## src/rtl/mem_access_arbiter.sv

```systemverilog
// Round-robin arbiter giving NumReq requesters access to a single-port-style
// memory, with a power-up sweep that writes ClearValue to every location.
//
//   state | meaning
//   INIT  | clear sweep in progress; memory writes ClearValue at initCnt
//   RUN   | round-robin arbitration; one access granted per enabled cycle
module mem_access_arbiter #(
    parameter int BitWidth = 8,
    parameter int Depth = 16,
    parameter int NumReq = 4,
    parameter logic [BitWidth-1:0] ClearValue = '0,
    localparam int AW = $clog2(Depth)
) (
    input  logic                       clk,
    input  logic                       rst_n,
    input  logic                       clk_en,
    input  logic [NumReq-1:0]          req_valid,
    input  logic [NumReq-1:0]          req_we,
    input  logic [NumReq*AW-1:0]       req_addr,
    input  logic [NumReq*BitWidth-1:0] req_wdata,
    output logic [NumReq-1:0]          req_ready,
    output logic [NumReq-1:0]          rsp_valid,
    output logic [BitWidth-1:0]        rsp_data,
    output logic                       init_done,
    output logic                       mem_wEn,
    output logic [AW-1:0]              mem_wAddr,
    output logic [BitWidth-1:0]        mem_dIN,
    output logic                       mem_rEn,
    output logic [AW-1:0]              mem_rAddr,
    input  logic [BitWidth-1:0]        mem_dOUT
);

    localparam int PW = $clog2(NumReq);

    typedef enum logic {INIT, RUN} arbState_e;

    arbState_e         state, stateNext;
    logic [AW-1:0]     initCnt;
    logic [PW-1:0]     ptr, ptrNext;
    logic              active;
    logic              granted;
    logic [PW-1:0]     grantIdx;
    logic [NumReq-1:0] grantOH;
    logic [PW:0]       cand;

    // Combinational outputs are also gated by rst_n so a reset aborts an access at once.
    assign active    = clk_en & rst_n;
    assign req_ready = grantOH;

    always_comb begin
        grantOH  = '0;
        grantIdx = '0;
        granted  = 1'b0;
        cand     = '0;
        if (active && state == RUN) begin
            for (int k = 0; k < NumReq; k++) begin
                cand = {1'b0, ptr} + (PW+1)'(k);
                if (cand >= (PW+1)'(NumReq)) cand = cand - (PW+1)'(NumReq);
                if (!granted && req_valid[cand[PW-1:0]]) begin
                    granted  = 1'b1;
                    grantIdx = cand[PW-1:0];
                end
            end
            if (granted) grantOH[grantIdx] = 1'b1;
        end
    end

    assign ptrNext = (grantIdx == PW'(NumReq - 1)) ? '0 : grantIdx + 1'b1;

    always_comb begin
        mem_wEn   = 1'b0;
        mem_wAddr = '0;
        mem_dIN   = '0;
        mem_rEn   = 1'b0;
        mem_rAddr = '0;
        if (active) begin
            if (state == INIT) begin
                mem_wEn   = 1'b1;
                mem_wAddr = initCnt;
                mem_dIN   = ClearValue;
            end else if (granted) begin
                if (req_we[grantIdx]) begin
                    mem_wEn   = 1'b1;
                    mem_wAddr = req_addr[grantIdx*AW +: AW];
                    mem_dIN   = req_wdata[grantIdx*BitWidth +: BitWidth];
                end else begin
                    mem_rEn   = 1'b1;
                    mem_rAddr = req_addr[grantIdx*AW +: AW];
                end
            end
        end
    end

    always_comb begin
        stateNext = state;
        if (clk_en && state == INIT && initCnt == AW'(Depth - 1)) stateNext = RUN;
    end

    always_ff @(posedge clk or negedge rst_n) begin
        if (!rst_n) begin
            state <= INIT;
        end else begin
            state <= stateNext;
        end
    end

    always_ff @(posedge clk or negedge rst_n) begin
        if (!rst_n) begin
            initCnt   <= '0;
            ptr       <= '0;
            init_done <= 1'b0;
            rsp_valid <= '0;
            rsp_data  <= '0;
        end else if (clk_en) begin
            rsp_valid <= '0;
            if (state == INIT) begin
                initCnt <= initCnt + 1'b1;
                if (stateNext == RUN) init_done <= 1'b1;
            end
            if (granted) begin
                ptr <= ptrNext;
                if (!req_we[grantIdx]) begin
                    rsp_valid <= grantOH;
                    rsp_data  <= mem_dOUT;
                end
            end
        end
    end

endmodule

```

## config.mk

```make
export PLATFORM = ihp-sg13g2
export DESIGN_NAME = mem_access_arbiter
export DESIGN_NICKNAME = d
export VERILOG_FILES = /design/src/rtl/mem_access_arbiter.sv
export SDC_FILE = /design/constraint.sdc
export NUM_CORES = 1
export LEC_CHECK = 0
export BUFFER_PORTS_ARGS = -buffer_cell sg13g2_buf_2
export CELL_PAD_IN_SITES_DETAIL_PLACEMENT = 0
export CELL_PAD_IN_SITES_GLOBAL_PLACEMENT = 1
export CORE_MARGIN = 35
export CORE_UTILIZATION = 34
export DETAILED_ROUTE_END_ITERATION = 16
export PLACE_DENSITY = 0.91
export SLEW_MARGIN = 30
export SYNTH_ARGS = -nofsm -noshare
export SYNTH_HDL_FRONTEND = slang
export SYNTH_SLANG_ARGS = --single-unit
```

## constraint.sdc

```tcl
create_clock -name clk -period 1.71 [get_ports clk]
set_clock_uncertainty 0.1 [all_clocks]
set_input_delay 0.0855 -clock clk [delete_from_list [all_inputs] [get_ports clk]]
set_output_delay 0.0855 -clock clk [all_outputs]
set_load 0.02 [all_outputs]
```

## Word level (Yosys, flattened, before mapping)

Index checks and enable logic that the tools add are counted.

| storage, ports and cells | value |
|---|---|
| bits in registers | 20 |
| input port bits | 67 |
| output and inout bits | 35 |
| logic and storage cells | 108 |

| operators by class | value |
|---|---|
| add/subtract/negate cells | 9 |
| order comparisons | 11 |
| equal/unequal tests | 2 |
| shift operators | 2 |
| multiplexer cells | 61 |
| bitwise operators | 3 |
| reduce and logical (&&, ||, !) cells | 14 |

Operators with widths:

| cell | number |
|---|---|
| $mux 4 | 12 |
| $mux 8 | 4 |
| $shiftx 32x6->8 | 1 |
| $mux 2 | 15 |
| $mux 1 | 24 |
| $lt 2x3->1 const B | 6 |
| $shiftx 16x5->4 | 1 |
| $bmux 1 s2 | 5 |
| $ge 3x3->1 const B | 3 |
| $sub 2x1->2 const B | 4 |
| $logic_and 1x1->1 | 7 |
| $add 2x2->3 const B | 2 |
| $reduce_and 3->1 | 2 |
| $add 4x1->4 const B | 1 |
| $eq 4x4->1 const B | 1 |
| $reduce_and 2->1 | 2 |
| $add 2x1->3 const B | 1 |
| $ge 2x3->1 const B | 1 |
| $logic_not 1->1 | 3 |
| $add 2x1->2 const B | 1 |
| $demux 1 s2 | 1 |
| $eq 2x2->1 const B | 1 |
| $ge 2x1->1 const B | 1 |
| $not 1->1 | 2 |
| $and 1x1->1 | 1 |

## Depth between registers and ports, before layout

Gate-level depths: netlist of run 1.

| depth | value |
|---|---|
| depth in word-level cells | 27 |
| depth in mapped cells | 8 |
| mapped depth without buffers | 6 |

## Worst setup path after synthesis of run 1

Ideal clock, no wire load.

| path | value |
|---|---|
| path type | reg-to-output |
| start point | register ptr[1] |
| end point | output port mem_wAddr[1] |
| arrival time | 1.294 ns |
| required time | 1.524 ns |
| setup slack | 0.230 ns |
| cell stages (with the launch flop) | 8 |
| buffers on the path | 1 |
| cell sequence | dfrbpq_1 or2_1 a21o_1 and3_2 buf_2 mux2_1 or4_1 o21ai_1 |

| on the way | value |
|---|---|
| cells in the longest elaborated chain, start to end | 26 |
| elaborated cells between the ends (all ways) | 55 |
| classes of those cells | 7 x add/sub; 4 x order compare; 1 x shift; 37 x mux; 6 x reduce/logical |

RTL lines:

| element | line | RTL |
|---|---|---|
| start, declared | 39 | `logic [PW-1:0] ptr, ptrNext;` |
| start signal, assigned | 121 | `ptr <= ptrNext;` |
| branches (longest 23 deep; another with $add 2x1->3) | -- |  |
| $mux 4 (*) | 81 | `end else if (granted) begin` |
| $mux 4 (*) | 77 | `if (state == INIT) begin` |
| $mux 4 (*) | 76 | `if (active) begin` |
| end, declared | 26 | `output logic [AW-1:0] mem_wAddr,` |

Mark *: on every way between the ends. The select of a mux whose other input is x is not followed.

## Final worst setup path of run 1

| path | value |
|---|---|
| start point | register ptr[1] |
| end point | output port mem_rAddr[3] |

| on the way | value |
|---|---|
| cells in the longest elaborated chain, start to end | 26 |
| elaborated cells between the ends (all ways) | 55 |
| classes of those cells | 7 x add/sub; 4 x order compare; 1 x shift; 37 x mux; 6 x reduce/logical |

RTL lines:

| element | line | RTL |
|---|---|---|
| branches (longest 23 deep; another with $add 2x1->3) | -- |  |
| $mux 4 (*) | 81 |  |
| $mux 4 (*) | 77 |  |
| $mux 4 (*) | 76 |  |
| end, declared | 29 | `output logic [AW-1:0] mem_rAddr,` |

Marks and branches as above.

==> flow_metrics.py, run 1 <==
metrics = {
    "yosys": {
        "netlist_top_cells_area": "dfrbpq_1 (35%), mux2_1 (12%), nor3_1 (4.9%)",
        "synth_most_common_cell": "dfrbpq_1",
        "synthMuxAreaShare_pct": 13.1,
        "synth_top_area_share_pct": 35.2,
        "avgSynthCellArea_um2": 15.0,
        "syn_area_mm2": 0.00278,
        "synthTopCellsByCount": "dfrbpq_1 (20), mux2_1 (18), nor2_1 (15), nor3_1 (15), nor2b_1 (11)",
        "synth_cells": 185,
        "synth_top_flop_cell": "dfrbpq_1",
        "yosys.area_share.xor_xnor_pct": 2.61,
        "ys_seq_elements": 20,
        "synth_comb_area_leader": "simple AND/OR/NAND/NOR gates",
        "synth-compound-area-share_pct": 10.9,
        "synth-simple-area-share_pct": 33.4,
        "synth_top_area_cell": "dfrbpq_1",
        "synth_cell_types": 30,
        "seq_area_frac_synth_pct": 35.2,
        "synth_warnings": 1,
        "syn-num-nets": 252,
    },
    "clocking": {
        "htree_levels": 2,
        "numClockSinks": 20,
        "clk_latency_ps": 190,
        "cts_tree": "built",
        "root_buffer": "buf_4",
        "cts_buffers": 5,
        "clockBufferDepth": 2,
        "path_clk_slew_ps": 40,
    },
    "drt": {
        "drt-pass1-iter-count": 4,
        "drtIter0Drc": 63,
        "viasPerCell": 5.66,
        "wl_per_cell_um": 33.4,
        "wl_um": 10700,
        "final_antenna_net_count": 0,
        "drc": 0,
        "num_vias": 1823,
    },
    "critical_path": {
        "cp_cell_sequence": "or2_1 > a21o_1 > and3_2 > buf_8 > mux2_1 > or4_1 > buf_1 > nor2_2 > buf_8",
        "r2r_slack_ps": 150,
        "reg2reg_depth": 8,
        "crit_type": "reg -> out",
        "crit_path_start_kind": "flip-flop",
        "path_common_cell": "buf_8",
        "crit_fanout": 5,
        "critPathArrivalTime_ps": 1480,
        "crit_start": "ptr[1]",
        "cp-end-kind": "output port",
        "endpoint": "mem_rAddr[3]",
        "max_stage_delay_ps": 230,
        "crit_path_top_delay_cell": "or4_1",
        "critical_path_required_ps": 1520,
        "rr_startpoint": "ptr[1]",
        "r2r-end": "rsp_data[1]",
    },
    "global_routing": {
        "grt_pass1_wl_um": 14500,
        "antenna_found_initial": 0,
        "grt_max_degree": 9,
        "grt_overflow": 0,
        "grtUsageTotal_pct": 5.25,
        "grt_pass1_vias": 1880,
    },
    "timing": {
        "slew_headroom_pct": 90.1,
        "fmaxAchievable_ghz": 0.599,
        "post-route-min-period_ps": 1670,
        "timing.hold.ws_ps": 25.1,
        "slew_violations": 0,
        "rsz0062_at_grt": "true",
        "setup_viol": 0,
        "worst_pin_slew_ps": 249,
        "hold_viol": 0,
        "fin_crit_sh_pct": 97.6,
        "drv_fanout": 0,
    },
    "floorplanning": {
        "rows": 23,
        "die_h_um": 160,
        "dieArea_mm2": 0.0258,
        "initial_core_util_pct": 35.5,
        "taps": 0,
        "die-width_um": 160,
        "io_pins": 102,
        "core_mm2": 0.00785,
    },
    "placement": {
        "placed_cells": 297,
        "gp_congestion": 0.615,
        "postPlaceCellArea_mm2": 0.00377,
        "dp_hpwl_um": 8920,
        "numPortBuffers": 101,
    },
    "final_layout": {
        "drive_gt1_share_pct": 40.7,
        "final_area_mm2": 0.00419,
        "area_growth_pct": 50.4,
        "final_nets": 391,
        "num_antenna_cells": 0,
        "instances_no_fill": 322,
    },
    "flow_run": {
        "maxCapViolations": 0,
    },
    "power_and_ir_drop": {
        "leakage_nw": 257,
        "p_sw_share_pct": 31.2,
        "combPwrFrac_pct": 45.5,
        "clkPwrFrac_pct": 9.6,
        "p_int_mw": 1.50,
        "power_switching_mw": 0.681,
        "ir_drop_mv": 5.43,
        "p_per_area_mw_per_mm2": 521,
        "power_frac_seq_pct": 44.9,
    },
    "hold_path": {
        "hold_class": "in -> async",
    },
    "run_status": {
        "status": "finished clean",
    },
}
## through the flow
step	util (%)	setup slack (ps)	power [mW]	setup TNS (ps)
4_1_cts	51.5	4.12	2.11	0
3_3_place_gp	48.1	144	1.84	0
3_5_place_dp	48.1	83.6	1.86	0
6_report	53.4	40.5	2.18	0
5_1_grt	53.4	-45.1	2.29	-237
2_1_floorplan	-	230	1.54	0
## final cells by class
cell class              count  area (µm²)
clock buffers               5        72.6
flip-flops and latches     20         983
repair buffers            143        1400
fillers                   457        3660
inverters                   5        27.2
multi-input cells         149        1710
## critical path: cells and delay by family, from the launching register on
kind                   cells  cell delay [ps]
buffers and inverters      3              270
muxes                      1              150
AOI/OAI and AO/OA          1              120
and+or+nand+nor            4              550
DFF                        1              210
## sequential cells by signal (all words and copies together) (netlist names)
register   flops
rsp_data       8
initCnt        4
rsp_valid      4
ptr            2
init_done      1
state          1
## repair_timing
item / CTS / global route
cloned: 0 / 0
hold buffers: 9 / 1
endpoints found under the setup margin: 11 / 18
gates resized for setup: 4 / 18
endpoints found under the hold margin: 9 / 1
pin swaps: 4 / 10
setup buffers: 5 / 6
## power by group through the flow
stage / registers, mW / clock network [mW] / logic (mW)
6_report: 0.979 / 0.209 / 0.993
4_1_cts: 0.977 / 0.214 / 0.922
3_5_place_dp: 0.983 / 0 / 0.882
3_3_place_gp: 0.974 / 0 / 0.871
2_1_floorplan: 1.03 / 0 / 0.510
5_1_grt: 0.992 / 0.231 / 1.06
## layout by cell type, fill, tap and decap left out, types with 2 or more instances in the layout
cell type,netlist,layout
and3_2,1,2
buf_2,6,107
or2_1,6,6
nand2_2,2,3
nand3_1,4,4
buf_8,1,4
xnor2_1,4,4
nand3b_1,7,7
nand2_1,9,8
or4_1,4,4
dlygate4sd3_1,0,10
nor4_1,6,5
a21oi_1,7,6
and2_1,3,3
buf_4,0,6
nand2b_1,9,9
nor3_2,0,2
a221oi_1,8,8
inv_1,5,5
dfrbpq_1,20,18
mux2_1,18,18
dfrbpq_2,0,2
buf_1,4,21
nor3_1,15,13
nor2_2,2,3
nor2b_1,11,11
nor2_1,15,14
o21ai_1,8,8
a21o_1,4,4
## worst min-delay path by stage
stage                     slack (ps)        start      endpoint  cells after the start
final                             30        rst_n   rsp_data[7]                      1
after floorplan                   70    req_we[2]  rsp_valid[2]                      1
after global placement           140    req_we[3]  rsp_valid[3]                      2
after global routing              20        rst_n   rsp_data[7]                      1
after detailed placement         140    req_we[2]  rsp_valid[2]                      2
after CTS                          2  mem_dOUT[1]   rsp_data[1]                      2
## routing by layer
metal | up-vias | track usage [%] | wire length (µm)
Metal5 | - | 0 | 0
Metal4 | 0 | 0 | 173
Metal3 | 36 | 10.7 | 6020
Metal2 | 830 | 10.2 | 4550
Metal1 | 957 | - | -
## cells by family after synthesis
logic type      after synthesis
flops                        20
simple gates                 98
buf+inv                      16
xor+xnor                      5
compound gates               27
mux                          19
Note: power is estimated with default switching activity, not from simulation.
==> run 2, diff against run 1 <==
--- a/config.mk
+++ b/config.mk
@@ -11,8 +11,9 @@
 export CORE_MARGIN = 35
 export CORE_UTILIZATION = 34
 export DETAILED_ROUTE_END_ITERATION = 16
-export PLACE_DENSITY = 0.91
-export SLEW_MARGIN = 30
+export PLACE_DENSITY = 0.81
+export RECOVER_POWER = 100
+export SLEW_MARGIN = 20
 export SYNTH_ARGS = -nofsm -noshare
 export SYNTH_HDL_FRONTEND = slang
 export SYNTH_SLANG_ARGS = --single-unit
==> flow_metrics.py, run 2 (synthesis results as in run 1) <==
metrics = {
    "run_status": {
        "status": "finished clean",
    },
    "drt": {
        "final_antenna_net_count": 0,
        "num_vias": 1848,
        "wl_per_cell_um": 31.5,
        "wl_um": 10600,
        "drt-pass1-iter-count": 4,
        "viasPerCell": 5.48,
        "drc": 0,
        "drtIter0Drc": 89,
    },
    "clocking": {
        "cts_tree": "built",
        "htree_levels": 2,
        "clockBufferDepth": 2,
        "root_buffer": "buf_4",
        "clk_latency_ps": 190,
        "numClockSinks": 20,
        "path_clk_slew_ps": 40,
        "cts_buffers": 5,
    },
    "critical_path": {
        "crit_path_start_kind": "flip-flop",
        "max_stage_delay_ps": 230,
        "cpLargestDelayFamily": "buffers and inverters",
        "cp_cell_sequence": "buf_1 > nand2b_1 > a21o_1 > and3_2 > mux4_1 > buf_8 > nand2_2 > buf_8 > nor3_2 > buf_2",
        "cp-end-kind": "output port",
        "critical_path_required_ps": 1520,
        "path_common_cell": "buf_8",
        "crit_fanout": 7,
        "crit_path_top_delay_cell": "mux4_1",
        "crit_type": "reg -> out",
        "cp_num_buf_inv": 4,
        "critPathArrivalTime_ps": 1510,
    },
    "flow_run": {
        "maxCapViolations": 0,
    },
    "final_layout": {
        "drive_gt1_share_pct": 36.8,
        "fill_cells": 478,
        "final_cell_mix": "buf_2 (90), buf_1 (49), mux2_1 (18), dfrbpq_1 (18), nor2_1 (13)",
        "regMostFlops": "rsp_data",
        "layout_commonest_cell": "buf_2",
        "num_antenna_cells": 0,
        "area_growth_pct": 56.5,
        "reg.largest.list": "rsp_data: 8 flops, initCnt: 4 flops, rsp_valid: 4 flops",
        "final_nets": 406,
        "largest_reg_flops": 8,
    },
    "global_routing": {
        "antenna_found_initial": 0,
        "grt_max_degree": 9,
        "grtUsageTotal_pct": 5.22,
        "gr-usage-metal2_pct": 10.6,
        "grt_overflow": 0,
        "grt-busiest-layer": "Metal2",
        "grt_pass1_vias": 1946,
        "use_metal4_pct": 0,
        "grt_pass1_wl_um": 14500,
        "metal3_usage_pct": 10.2,
    },
    "power_and_ir_drop": {
        "p_per_area_mw_per_mm2": 512,
        "ir_drop_mv": 5.46,
        "leakage_nw": 244,
        "finalPower_mw": 2.23,
    },
    "timing": {
        "post-route-min-period_ps": 1690,
        "setup_viol": 0,
        "hold_viol": 0,
        "slew_violations": 0,
        "fin_crit_sh_pct": 98.9,
        "fmaxAchievable_ghz": 0.591,
        "worst_pin_slew_ps": 236,
        "rsz0062_at_grt": "true",
        "drv_fanout": 0,
        "timing.hold.ws_ps": 24.1,
        "slew_headroom_pct": 90.6,
    },
    "floorplanning": {
        "rows": 23,
        "dieArea_mm2": 0.0258,
        "initial_core_util_pct": 35.5,
        "taps": 0,
        "core_mm2": 0.00785,
        "io_pins": 102,
        "die_h_um": 160,
        "die-width_um": 160,
    },
    "placement": {
        "numPortBuffers": 101,
        "gp_congestion": 0.589,
        "dp_hpwl_um": 8910,
    },
    "hold_path": {
        "hold_class": "in -> reg",
    },
}
run 2: cell types whose count changed in the layout (fill, tap and decap cells not counted), sizes merged:
cell and delta:
buf +15
run 2: timing repair:
action,CTS,global route
endpoints found under the hold margin,10,0
endpoints found under the setup margin,15,18
pin swaps,4,19
hold buffers,10,0
resized for setup,8,15
setup buffers,11,16
run 2: final timing paths:
path | endpoint | start | cells past startpoint | slack (ps)
min | initCnt[1] | clk_en | 3 | 20
min reg2reg | initCnt[0] | initCnt[0] | 1 | 190
max | mem_dIN[2] | ptr[1] | 10 | 20
min in group asynchronous | rsp_data[1] | rst_n | 1 | 30
max reg2reg | rsp_data[7] | ptr[1] | 9 | 100
max in group asynchronous | rsp_data[5] | rst_n | 3 | 990
run 2: cell type report:
type,count,area (µm²),share of cell area [%]
clock buffer,5,72.6,1.67
inverter,5,27.2,0.625
multi-input combinational,149,1740,40.0
sequential,20,983,22.6
timing repair buffer,158,1530,35.1
run 2: through the flow:
| step | instance area (µm²) | instances | setup TNS, ps | util [%] | setup slack [ps] |
|---|---|---|---|---|---|
| after floorplan | 2780 | 185 | 0 | - | 230 |
| after global placement | 3770 | 295 | 0 | 48.1 | 102 |
| after detailed placement | 3770 | 295 | 0 | 48.1 | 51.4 |
| after CTS | 4170 | 321 | 0 | 53.1 | 3.80 |
| after global routing | 4360 | 337 | -921 | 55.5 | -78.6 |
| final | 4360 | 337 | 0 | 55.5 | 18.6 |
run 2: report_power, final:
part	switching [mW]	internal, mW
sequential	0.0771	0.902
combinational	0.511	0.528
clock	0.103	0.107
run 2: layer usage:
layer   vias up  wire length, µm
Metal1      985                -
Metal2      838             4970
Metal3       25             5510
Metal4        0              132
Metal5        -                0
run 2: worst reg2reg max path: stages (launching register included):
cell      delay [ps]
dfrbpq_2         210
or2_1            100
a21o_1           130
and3_2           180
mux4_1           260
buf_1             90
nor2_2            80
buf_8             90
buf_2             90
mux2_1           160
==> run 3, diff against run 2 <==
--- a/config.mk
+++ b/config.mk
@@ -11,7 +11,7 @@
 export CORE_MARGIN = 35
 export CORE_UTILIZATION = 34
 export DETAILED_ROUTE_END_ITERATION = 16
-export PLACE_DENSITY = 0.81
+export PLACE_DENSITY_LB_ADDON = 0.1
 export RECOVER_POWER = 100
 export SLEW_MARGIN = 20
 export SYNTH_ARGS = -nofsm -noshare
==> flow_metrics.py, run 3 (synthesis results as in run 1) <==
metrics = {
    "timing": {
        "drv_fanout": 0,
        "fmaxAchievable_ghz": 0.601,
        "setup_slack_ps": 45.7,
        "hold_viol": 0,
        "rsz0062_at_grt": "true",
        "fin_crit_sh_pct": 97.3,
        "slew_headroom_pct": 90.4,
        "slew_violations": 0,
        "post-route-min-period_ps": 1660,
        "worst_pin_slew_ps": 240,
        "setup_viol": 0,
    },
    "floorplanning": {
        "die-width_um": 160,
        "rows": 23,
        "initial_core_util_pct": 35.5,
        "die_h_um": 160,
        "dieArea_mm2": 0.0258,
        "taps": 0,
        "core_mm2": 0.00785,
        "io_pins": 102,
    },
    "clocking": {
        "cts_tree": "built",
        "numClockSinks": 20,
        "clk_latency_ps": 190,
        "cts_buffers": 5,
        "path_clk_slew_ps": 40,
        "root_buffer": "buf_4",
        "clockBufferDepth": 2,
        "htree_levels": 2,
    },
    "drt": {
        "wl_metal2_um": 5140,
        "drc": 0,
        "num_vias": 1780,
        "wl_metal4_um": 42,
        "wl_metal3_um": 5000,
        "drt-pass1-iter-count": 4,
        "final_antenna_net_count": 0,
        "wl_um": 10200,
        "highest_layer": "Metal4",
        "viasPerCell": 5.53,
        "wl_per_cell_um": 31.6,
        "drtIter0Drc": 79,
    },
    "global_routing": {
        "grt_max_degree": 9,
        "antenna_found_initial": 0,
        "grt_pass1_wl_um": 14300,
        "grtUsageTotal_pct": 5.13,
        "grt_pass1_vias": 1923,
        "grt_overflow": 0,
    },
    "final_layout": {
        "fill_cells": 494,
        "regMostFlops": "rsp_data",
        "post-route-util_pct": 53.7,
        "layout_commonest_cell": "buf_2",
        "drive_gt1_share_pct": 37.6,
        "final_area_mm2": 0.00421,
        "instances_no_fill": 322,
        "area_growth_pct": 51.4,
        "num_antenna_cells": 0,
        "largest_reg_flops": 8,
        "final_nets": 391,
        "reg.largest.list": "rsp_data: 8 flops, initCnt: 4 flops, rsp_valid: 4 flops",
        "final_cell_mix": "buf_2 (91), buf_1 (36), mux2_1 (18), dfrbpq_1 (18), nor2_1 (14)",
    },
    "power_and_ir_drop": {
        "leakage_nw": 248,
        "ir_drop_mv": 3.25,
        "finalPower_mw": 2.13,
        "p_per_area_mw_per_mm2": 505,
    },
    "run_status": {
        "status": "finished clean",
    },
    "critical_path": {
        "crit_type": "reg -> out",
        "critical_path_required_ps": 1520,
        "crit_path_start_kind": "flip-flop",
        "critPathArrivalTime_ps": 1480,
        "cp-end-kind": "output port",
        "crit_fanout": 7,
    },
    "hold_path": {
        "hold_class": "in -> async",
    },
    "placement": {
        "dp_hpwl_um": 8780,
        "numPortBuffers": 101,
        "placed_cells": 297,
        "gp_congestion": 0.567,
        "postPlaceCellArea_mm2": 0.00376,
        "pre_cts_ws_ps": 61.0,
    },
    "flow_run": {
        "maxCapViolations": 0,
    },
}
-- run 3: area by class of cell --
cell class	count	area (µm²)	share of cell area, %
inverter	5	27.2	0.646
clock buffer	5	72.6	1.72
timing repair buffer	143	1390	33.0
multi-input combinational	149	1740	41.3
sequential	20	983	23.3
-- run 3: worst max-delay path, stage by stage (launching register included) --
cell and delay (ps):
dfrbpq_2 220, or2_1 110, a21o_1 130, and3_2 180
buf_8 100, mux2_1 150, or4_1 190, o21ai_1 100
buf_2 130
-- run 3: per-layer routing --
metal / global-route usage (%) / up-vias
Metal5: 0 / -
Metal4: 0 / 0
Metal3: 9.23 / 8
Metal2: 11.5 / 818
Metal1: - / 954
-- run 3: worst paths after layout --
| path | start | end | slack, ps | cells after the start |
|---|---|---|---|---|
| setup reg to reg | ptr[1] | rsp_data[3] | 100 | 8 |
| min in group clk | req_we[0] | rsp_valid[0] | 30 | 3 |
| setup / recovery | ptr[1] | mem_wAddr[1] | 50 | 8 |
| max in group asynchronous | rst_n | rsp_data[2] | 820 | 4 |
| hold reg to reg | initCnt[0] | initCnt[0] | 190 | 1 |
| hold / removal | rst_n | initCnt[2] | 30 | 1 |
-- run 3: repair_timing --
item / in CTS / in global routing
setup buffers: 1 / 9
resized for setup: 5 / 24
endpoints found under the setup margin: 17 / 18
hold buffers: 10 / 0
endpoints found under the hold margin: 10 / 0
pin swaps: 2 / 18
-- run 3: through the flow --
| step | hold slack [ps] | setup TNS, ps |
|---|---|---|
| floorplan | 66.9 | 0 |
| global placement | 147 | 0 |
| detailed placement | 147 | 0 |
| CTS | 23.1 | 0 |
| global route | 25.9 | -549 |
| finish | 28.9 | 0 |
-- run 3: power by group --
group | internal (mW) | switching [mW]
Combinational | 0.459 | 0.479
Sequential | 0.902 | 0.0774
Clock | 0.107 | 0.104
Total | 1.47 | 0.661
